### src/rtl/saber_io_pkg.sv
// saber_io_pkg: shared phase encodings, default widths and FSM states for the serial host port
package saber_io_pkg;
    localparam logic [1:0] LAD_NOP  = 2'b00;
    localparam logic [1:0] LAD_ADDR = 2'b01;
    localparam logic [1:0] LAD_DATA = 2'b10;
    localparam logic [1:0] LAD_READ = 2'b11;
    localparam int DEF_ADDR_W     = 10;
    localparam int DEF_DATA_W     = 64;
    localparam int DEF_STREAM_LEN = DEF_DATA_W + 3;
    typedef enum logic [2:0] {
        IDLE,
        SHIFT,
        COMMIT,
        RD_ISSUE,
        RD_WAIT,
        STREAM
    } state_t;
endpackage

### src/rtl/host_rf_access_ctrl_if.sv
// host_rf_access_ctrl_if: register-file bus (master = sequencer, slave = register file)
//   rf_we/rf_re  one-cycle write/read strobes
//   rf_addr      word address
//   rf_wdata     write data
//   rf_rdata     read data, valid RD_LAT cycles after rf_re
interface host_rf_access_ctrl_if
    import saber_io_pkg::*;
#(
    parameter int ADDR_W = DEF_ADDR_W,
    parameter int DATA_W = DEF_DATA_W
);
    logic              rf_we;
    logic              rf_re;
    logic [ADDR_W-1:0] rf_addr;
    logic [DATA_W-1:0] rf_wdata;
    logic [DATA_W-1:0] rf_rdata;
    modport master (output rf_we, rf_re, rf_addr, rf_wdata, input rf_rdata);
    modport slave  (input rf_we, rf_re, rf_addr, rf_wdata, output rf_rdata);
endinterface

### src/rtl/sat_bit_counter.sv
// sat_bit_counter: shift-bit counter saturating at MAX
//   clk1, rst  clock and synchronous active-high reset
//   inc        count one bit this cycle
//   clr        clear to zero (wins over inc)
//   cnt        current count 0..MAX
//   full       cnt == MAX
module sat_bit_counter #(
    parameter int MAX = 10,
    parameter int W   = $clog2(MAX + 1)
) (
    input  logic         clk1,
    input  logic         rst,
    input  logic         inc,
    input  logic         clr,
    output logic [W-1:0] cnt,
    output logic         full
);
    assign full = cnt == W'(MAX);

    always_ff @(posedge clk1) begin
        if (rst || clr)
            cnt <= '0;
        else if (inc && !full)
            cnt <= cnt + W'(1);
    end
endmodule

### src/rtl/host_rf_access_ctrl.sv
// host_rf_access_ctrl: serial host port sequencer driving the ComputeCore3 register file
//   clk1, rst                    clock and synchronous active-high reset
//   LAD2, LAD1                   phase pins: 00 NOP, 01 address, 10 data, 11 read-out
//   addr_reg, din_reg            address and data from the serial loader
//   rf                           register-file bus (master side)
//   data_from_RF_to_chip_output  read word held for serial stream-out
//   core_hold                    stalls the core while the host owns the register file
//   stream_done                  one-cycle pulse at each read-out frame end
//   err_frame                    sticky frame error, cleared only by rst
module host_rf_access_ctrl
    import saber_io_pkg::*;
#(
    parameter int ADDR_W     = DEF_ADDR_W,
    parameter int DATA_W     = DEF_DATA_W,
    parameter int RD_LAT     = 1,
    parameter int STREAM_LEN = DEF_STREAM_LEN
) (
    input  logic                  clk1,
    input  logic                  rst,
    input  logic                  LAD1,
    input  logic                  LAD2,
    input  logic [ADDR_W-1:0]     addr_reg,
    input  logic [DATA_W-1:0]     din_reg,
    host_rf_access_ctrl_if.master rf,
    output logic [DATA_W-1:0]     data_from_RF_to_chip_output,
    output logic                  core_hold,
    output logic                  stream_done,
    output logic                  err_frame
);
    localparam int AW = $clog2(ADDR_W + 1);
    localparam int DW = $clog2(DATA_W + 1);
    localparam int SW = $clog2(STREAM_LEN + 1);
    localparam logic [SW-1:0] S_LAST = SW'(STREAM_LEN - 1);

    logic [1:0]        phase;
    state_t            state, state_d;
    logic [AW-1:0]     addr_cnt;
    logic [DW-1:0]     data_cnt;
    logic              addr_full, data_full;
    logic [SW-1:0]     stream_cnt;
    logic [DATA_W-1:0] hold_q;
    logic              frame_bad, rd_go, rd_cnt;

    assign phase = {LAD2, LAD1};
    assign core_hold = (state != IDLE) || (phase != LAD_NOP);
    // RD_WAIT forwards the arriving word so the loader sees it before the register catches it
    assign data_from_RF_to_chip_output = (RD_LAT == 1 && state == RD_WAIT) ? rf.rf_rdata : hold_q;
    assign rd_go = (state_d == RD_ISSUE) && addr_full;
    assign rd_cnt = (phase == LAD_READ) && (state_d inside {RD_ISSUE, RD_WAIT, STREAM});

    sat_bit_counter #(.MAX(ADDR_W), .W(AW)) u_addr_cnt (
        .clk1 (clk1),
        .rst  (rst),
        .inc  (phase == LAD_ADDR),
        .clr  (frame_bad),
        .cnt  (addr_cnt),
        .full (addr_full)
    );

    sat_bit_counter #(.MAX(DATA_W), .W(DW)) u_data_cnt (
        .clk1 (clk1),
        .rst  (rst),
        .inc  (phase == LAD_DATA),
        .clr  (frame_bad || state == COMMIT),
        .cnt  (data_cnt),
        .full (data_full)
    );

    always_comb begin
        state_d   = state;
        frame_bad = 1'b0;
        unique case (state)
            IDLE:     state_d = phase == LAD_READ ? RD_ISSUE : phase != LAD_NOP ? SHIFT : IDLE;
            SHIFT: begin
                if (phase == LAD_READ)
                    state_d = RD_ISSUE;
                else if (phase == LAD_NOP) begin
                    state_d   = (data_full && addr_cnt == AW'(ADDR_W)) ? COMMIT : IDLE;
                    frame_bad = !(data_full && addr_cnt == AW'(ADDR_W)) && data_cnt != '0;
                end
            end
            COMMIT:   state_d = IDLE;
            RD_ISSUE: state_d = (addr_full && RD_LAT == 1) ? RD_WAIT : STREAM;
            RD_WAIT:  state_d = STREAM;
            STREAM:   state_d = phase == LAD_READ ? STREAM : IDLE;
            default:  state_d = IDLE;
        endcase
    end

    always_ff @(posedge clk1) begin
        if (rst) begin
            state       <= IDLE;
            rf.rf_we    <= 1'b0;
            rf.rf_re    <= 1'b0;
            rf.rf_addr  <= '0;
            rf.rf_wdata <= '0;
            hold_q      <= '0;
            err_frame   <= 1'b0;
            stream_cnt  <= '0;
            stream_done <= 1'b0;
        end else begin
            state    <= state_d;
            rf.rf_we <= state_d == COMMIT;
            rf.rf_re <= rd_go;
            if (state_d == COMMIT || rd_go)
                rf.rf_addr <= addr_reg;
            if (state_d == COMMIT)
                rf.rf_wdata <= din_reg;
            if (frame_bad || (state == RD_ISSUE && !addr_full))
                err_frame <= 1'b1;
            // a read without a full address streams zeros; RD_LAT 0 data is already valid here
            if (state == RD_ISSUE && (!addr_full || RD_LAT == 0))
                hold_q <= addr_full ? rf.rf_rdata : '0;
            if (state == RD_WAIT)
                hold_q <= rf.rf_rdata;
            stream_done <= rd_cnt && stream_cnt == S_LAST;
            stream_cnt  <= (!rd_cnt || stream_cnt == S_LAST) ? '0 : stream_cnt + SW'(1);
        end
    end
endmodule

### src/flat_wrapper.sv
// flat-port wrapper written by rule: the top's interface ports become plain ports
module host_rf_access_ctrl_flat import saber_io_pkg::*;
#(
    parameter int ADDR_W     = DEF_ADDR_W,
    parameter int DATA_W     = DEF_DATA_W,
    parameter int RD_LAT     = 1,
    parameter int STREAM_LEN = DEF_STREAM_LEN
)
  (clk1, rst, LAD1, LAD2, addr_reg, din_reg, data_from_RF_to_chip_output, core_hold, stream_done, err_frame, rf_rf_we, rf_rf_re, rf_rf_addr, rf_rf_wdata, rf_rf_rdata);
  host_rf_access_ctrl_if #(.ADDR_W(ADDR_W), .DATA_W(DATA_W)) rf_i ();
  input  logic clk1;
  input  logic rst;
  input  logic LAD1;
  input  logic LAD2;
  input  logic [ADDR_W-1:0] addr_reg;
  input  logic [DATA_W-1:0] din_reg;
  output logic [DATA_W-1:0] data_from_RF_to_chip_output;
  output logic core_hold;
  output logic stream_done;
  output logic err_frame;
  output wire logic [$bits(rf_i.rf_we)-1:0] rf_rf_we;
  output wire logic [$bits(rf_i.rf_re)-1:0] rf_rf_re;
  output wire logic [$bits(rf_i.rf_addr)-1:0] rf_rf_addr;
  output wire logic [$bits(rf_i.rf_wdata)-1:0] rf_rf_wdata;
  input wire logic [$bits(rf_i.rf_rdata)-1:0] rf_rf_rdata;
  assign rf_rf_we = rf_i.rf_we;
  assign rf_rf_re = rf_i.rf_re;
  assign rf_rf_addr = rf_i.rf_addr;
  assign rf_rf_wdata = rf_i.rf_wdata;
  assign rf_i.rf_rdata = rf_rf_rdata;
  host_rf_access_ctrl #(.ADDR_W(ADDR_W), .DATA_W(DATA_W), .RD_LAT(RD_LAT), .STREAM_LEN(STREAM_LEN)) u_core (.clk1(clk1), .rst(rst), .LAD1(LAD1), .LAD2(LAD2), .addr_reg(addr_reg), .din_reg(din_reg), .rf(rf_i), .data_from_RF_to_chip_output(data_from_RF_to_chip_output), .core_hold(core_hold), .stream_done(stream_done), .err_frame(err_frame));
endmodule
### config.mk
export PLATFORM = asap7
export DESIGN_NAME = host_rf_access_ctrl_flat
export DESIGN_NICKNAME = d
export VERILOG_FILES = /design/src/rtl/saber_io_pkg.sv /design/src/rtl/host_rf_access_ctrl_if.sv /design/src/rtl/sat_bit_counter.sv /design/src/rtl/host_rf_access_ctrl.sv /design/src/flat_wrapper.sv
export SDC_FILE = /design/constraint.sdc
export NUM_CORES = 1
export LEC_CHECK = 0
export BUFFER_PORTS_ARGS = -buffer_cell BUFx4_ASAP7_75t_R
export CORE_MARGIN = 0.5
export CORE_UTILIZATION = 55
export CORNER = TC
export DETAILED_ROUTE_END_ITERATION = 16
export PLACE_DENSITY_LB_ADDON = 0.1
export SETUP_SLACK_MARGIN = 40.0
export SLEW_MARGIN = 10
export SYNTH_ARGS = -nofsm -noshare
export SYNTH_HDL_FRONTEND = slang
export SYNTH_HIERARCHICAL = 1
export SYNTH_MINIMUM_KEEP_SIZE = 0
export SYNTH_SLANG_ARGS = --single-unit
export TNS_END_PERCENT = 10
### constraint.sdc
# times in ps, capacitances in fF
create_clock -name clk1 -period 860 [get_ports clk1]
set_input_delay 43 -clock clk1 [delete_from_list [all_inputs] [get_ports clk1]]
set_output_delay 43 -clock clk1 [all_outputs]
set_load 0.5 [all_outputs]
# Yosys cells after proc, flatten, opt, wreduce, memory -nomap -nowiden
# Cells that the tools add are included.
# op_classes
n_eq_ne	15
reduce_logical	27
n_addsub	3
mux	15
# ops
op	count
64-bit two-way mux	4
3-bit one-hot mux with 5 select lines	1
7-bit by 1-bit adder with 7-bit output, second input constant	2
7-bit == test, second input constant	2
3-bit by 2-bit == test with 1-bit output, second input constant	4
3-bit == test, second input constant	4
3-bit two-way mux	4
1-bit logical AND	8
1-bit logical OR	7
7-bit nonzero test	1
3-bit nonzero test	2
1-bit two-way mux	5
4-bit by 1-bit adder with 4-bit output, second input constant	1
2-bit == test, second input constant	2
4-bit == test, second input constant	1
1-bit zero test	4
2-bit nonzero test	2
3-bit by 1-bit == test with 1-bit output, second input constant	1
3-bit zero test	1
2-bit by 1-bit == test with 1-bit output, second input constant	1
2-bit zero test	1
2-bit two-way mux	1
2-bit OR reduction	1
# word_totals
wordCells	71
register_bits	163

# Logic depth before layout (Yosys ltp)
# depth
ltp_word	12
mapped_depth	9
depth_no_buf	8

# Hierarchy
# The synthesis kept the hierarchy.
# by_module_without_submodules
mod	area_each_um2	cells_per_inst	instances	seq_area_each_um2
host_rf_access_ctrl	97.030	774	1	44.323
sat_bit_counter (u_core.u_data_cnt)	4.913	38	1	2.041
sat_bit_counter (u_core.u_addr_cnt)	3.674	24	1	1.166

# Worst setup path after synthesis
# OpenSTA, ideal clock, no wires.
# synth_timing
path_type	reg-to-reg
from	register u_core.u_data_cnt.cnt[0]
to	register u_core/rf.rf_wdata[0] (netlist name)
path_buffers	2
path_stages_with_launch	10
arrival_ps	327.4
setup_time_ps	17.6
required_ps	842.4
setup_slack_ps	515.1
cell_sequence	DFFHQNx1 > AND4x1 > AND4x2 > NAND2x1 > OR4x1 > AOI21x1 > BUFx6f > BUFx3 > AND4x1 > AO21x2
# synth_between
elab_chain_len	7
# synth_rtl
element	line	text
from (decl)	sat_bit_counter.sv:15	output logic [W-1:0] cnt,
from (signal assigned)	sat_bit_counter.sv:24	cnt <= cnt + W'(1);
7-bit == test	sat_bit_counter.sv:18	assign full = cnt == W'(MAX);
net u_core.data_full	host_rf_access_ctrl.sv:39	logic addr_full, data_full;
1-bit logical AND	host_rf_access_ctrl.sv:78	state_d = (data_full && addr_cnt == AW'(ADDR_W)) ? COMMIT : IDLE;
2-bit two-way mux	host_rf_access_ctrl.sv:78	
3-bit two-way mux	host_rf_access_ctrl.sv:77	else if (phase == LAD_NOP) begin
3-bit two-way mux	host_rf_access_ctrl.sv:75	if (phase == LAD_READ)
3-bit one-hot mux with 5 select lines	host_rf_access_ctrl.sv:72	unique case (state)
3-bit by 2-bit == test with 1-bit output	host_rf_access_ctrl.sv:107	if (state_d == COMMIT)
# The timed path passes the listed nets, and every way through them passes these cells.
# A chain may end at the register's enable or synchronous reset.

# Worst setup path in the final report
# layout_timing
from	register u_core.u_addr_cnt.cnt[0]
to	register u_core/rf.rf_wdata[51] (netlist name)
# layout_between
elab_chain_len	7
elab_cells_between_ends	8
# layout_rtl
element	line
from (decl)	sat_bit_counter.sv:15
from (signal assigned)	sat_bit_counter.sv:24
4-bit == test (*)	sat_bit_counter.sv:18
net u_core.addr_full	host_rf_access_ctrl.sv:39
1-bit logical AND	host_rf_access_ctrl.sv:78
2-bit two-way mux	host_rf_access_ctrl.sv:78
3-bit two-way mux	host_rf_access_ctrl.sv:77
3-bit two-way mux	host_rf_access_ctrl.sv:75
3-bit one-hot mux with 5 select lines (*)	host_rf_access_ctrl.sv:72
3-bit by 2-bit == test with 1-bit output (*)	host_rf_access_ctrl.sv:107
# The timed path passes the listed nets; every way through them passes the cells marked *.

==> flow_summary.toml <==
[worst_setup_path]
cp-end-kind = "register"
crit_required_ps = 929
rr_endpoint = "u_core/rf.rf_wdata[51]"
reg2reg_slack_ps = 333
reg2reg_depth = 7
crit_path_max_fanout = 68
startpoint_type = "register"
crit_type = "reg2reg"
critPathArrivalTime_ps = 597
r2r_start = "u_core/u_addr_cnt/cnt[0]"

[grt]
grt_max_degree = 129
grt_pass1_wl_mm = 3.610
gr-total-overflow = 0
track_usage = 0.1243
grt_pass1_vias = 7755

[drt]
vias = 8243
routedWlPerCell_um = 1.772
drt_iter0_markers = 256
wirelength_mm = 2.256
via_per_inst = 6.475
wl_m3_mm = 1.052
ant_nets = 0
dr.pass1.iters = 4
wirelength_m2_um = 846
drc = 0
wl_m4_um = 245

[sta]
setup_viol = 0
fin_crit_sh = 0.6133
slew_headroom = -0.2326
period_minus_slack_ps = 527.4
holdWs_ps = 7.110
rsz0062_at_grt = "no"
setup_tns_ps = 0
tightest_slew_ps = 394.4
hold_violations = 0
timing.fmax_mhz = 1896
slew_viol_final = 78
worst_slack_ps = 332.6
skew_ps = 6.211

[logic_synthesis]
yosysWarnings = 35
async_reset_ff_frac = 0
synth_nets = 978
syn_area_per_cell_um2 = 0.1263
syn-instance-count = 836
ys_ff_latch = 163
syn-cell-area_um2 = 105.6
seq_area_frac_synth = 0.4500
synth.distinct_cells = 38
yosys_most_used_dff = "DFFHQNx1"

[clock_tree]
ctsResizeCount = 0
htree_levels = 4
cts_setup_buffers = 0
clock_latency_ps = 84
cts_buffer_depth = 2
cts_sinks = 163
path_clk_slew_ps = 16
postCtsHoldBufs = 64
cts_buffers = 17
cts-root-buf = "BUFx4"
cts_tree = "built"

[hold_path]
hold_path_class = "in2reg"
hp-start = "rst"
whs_endpoint = "u_core/u_data_cnt/cnt[0]"
whs_path_depth = 2

[placed_design]
hpwl_mm = 1.519
place_ws_ps = 366.4
gp_congestion = 0.5533
io_buffers = 284
placed_cells = 1167

[floorplanning]
start_util = 0.5570
die-area_um2 = 220.7
ioPinCount = 285
die_y_um = 14.86
core_um2 = 189.6
rows = 51
die_w_um = 14.86

[power]
ir_drop_mv = 1.554
powerDensity_nw_per_um2 = 3572
leakage_nw = 160.2

[run_status]
status = "finished, violations left"
violations = "max-slew violations"

[final_layout]
final_cells = 1273
drive_gt1_frac = 0.4500
n_antenna_cell = 0
nets = 1300
areaGrowthSynthToFinish_pct = 36.39

[run]
max_cap_viol_count = 0
[power breakdown]
group / internal [mW] / switching, mW / total, mW
sequential: 0.233 / 0.00410 / 0.237
combinational: 0.0363 / 0.0274 / 0.0639
clock: 0.126 / 0.0877 / 0.214
total: 0.395 / 0.119 / 0.514
[cells in the final DEF (no fill, tap or decap), drive strengths merged]
cell type	n
XOR2	1
DFFHQN	163
OR2	3
AO21	144
XNOR2	4
INV	109
OA21	2
OAI21	8
AND5	2
AOI21	1
OA211	1
NAND2	6
OR3	9
AND2	74
AND4	70
AND3	25
NOR2	149
AOI221	2
AOI211	3
BUF	387
OR4	6
OA31	2
[cell families after synthesis]
| group | Yosys count | synth area share |
|---|---|---|
| AOI/OAI and AO/OA | 163 | 0.1496 |
| xor gates and xnor gates | 5 | 0.007731 |
| buffers and inverters | 161 | 0.09290 |
| DFF | 163 | 0.4500 |
| and+or+nand+nor | 344 | 0.2997 |
[worst max-delay path, stage by stage, from the launching register on]
cell	delay, ps
DFFHQNx1	89
AND4x2	47
INVx1	13
AND4x2	42
AOI211x1	13
BUFx3	64
NAND2x2	147
AO21x2	45
[worst max-delay path by stage]
| stage | from | endpoint | slack [ps] | cells past startpoint |
|---|---|---|---|---|
| floorplan | u_core/u_data_cnt/cnt[0] | u_core/rf.rf_wdata[0] | 515 | 9 |
| global placement | u_core/u_data_cnt/cnt[0] | u_core/rf.rf_wdata[43] | 363 | 8 |
| detailed placement | u_core/u_data_cnt/cnt[0] | u_core/rf.rf_wdata[43] | 366 | 8 |
| CTS | u_core/u_data_cnt/cnt[0] | u_core/rf.rf_wdata[53] | 359 | 8 |
| global route | u_core/u_data_cnt/cnt[0] | u_core/rf.rf_wdata[10] | 314 | 8 |
| finish | u_core/u_addr_cnt/cnt[0] | u_core/rf.rf_wdata[51] | 333 | 7 |
[sequential cells by signal, summed over array words and instances (netlist names)]
| register | flops |
|---|---|
| u_core/state | 3 |
| u_core/err_frame | 1 |
| u_core/hold_q | 64 |
| u_core/stream_done | 1 |
| u_core/u_addr_cnt/cnt | 4 |
| u_core/rf.rf_re | 1 |
| u_core/u_data_cnt/cnt | 7 |
| u_core/rf.rf_addr | 10 |
| u_core/rf.rf_wdata | 64 |
| u_core/rf.rf_we | 1 |
| u_core/stream_cnt | 7 |
[synthesized netlist by cell type (2+ instances only)]
cell type	n	area, µm²
OR2x2	2	0.1750
AND3x1	25	2.187
BUFx4f	3	0.3499
AO21x1	112	9.798
INVx3	2	0.1458
BUFx6f	3	0.4374
NOR2x1	149	13.03
XNOR2x2	3	0.4811
INVx2	2	0.1166
INVx1	95	4.155
NAND2x1	5	0.4374
OR4x2	2	0.2333
OA31x2	2	0.4374
OAI21x1	8	0.9331
AOI221x1	2	0.4082
OA21x2	2	0.2041
AOI211x1	3	0.5249
AO21x2	32	3.266
BUFx2	36	2.624
OR4x1	4	0.4082
AND4x1	67	6.838
AND4x2	3	0.3499
BUFx3	17	1.487
DFFHQNx1	163	47.53
AND2x2	73	6.386
OR3x1	9	0.7873
[per-stage QoR]
stage | util | total power, mW | cell area (µm²)
finish | 0.7597 | 0.5145 | 144.1
global route | 0.7597 | 0.5255 | 144.1
CTS | 0.7559 | 0.5154 | 143.3
detailed placement | 0.7010 | 0.3021 | 132.9
global placement | 0.7010 | 0.3019 | 132.9
floorplan | - | 0.2768 | 105.6
[cell type report]
type                    instances  area [µm²]
multi-input cells             512       48.27
clock inverters                 8      0.7144
inverters                     101       4.666
well taps                     102       2.974
repair buffers                363       34.88
fillers                       974       45.56
flip-flops and latches        163       47.53
clock buffers                  24       5.016
[layer usage]
layer,global-route usage,vias up,share of wire
M1,-,3366,-
M2,0.2791,4151,0.38
M3,0.2362,554,0.47
M4,0.04958,170,0.11
M5,0.04657,2,0.050
M6,0,0,0
M7,0,-,0
No activity file was read; power rests on OpenSTA's default activity.
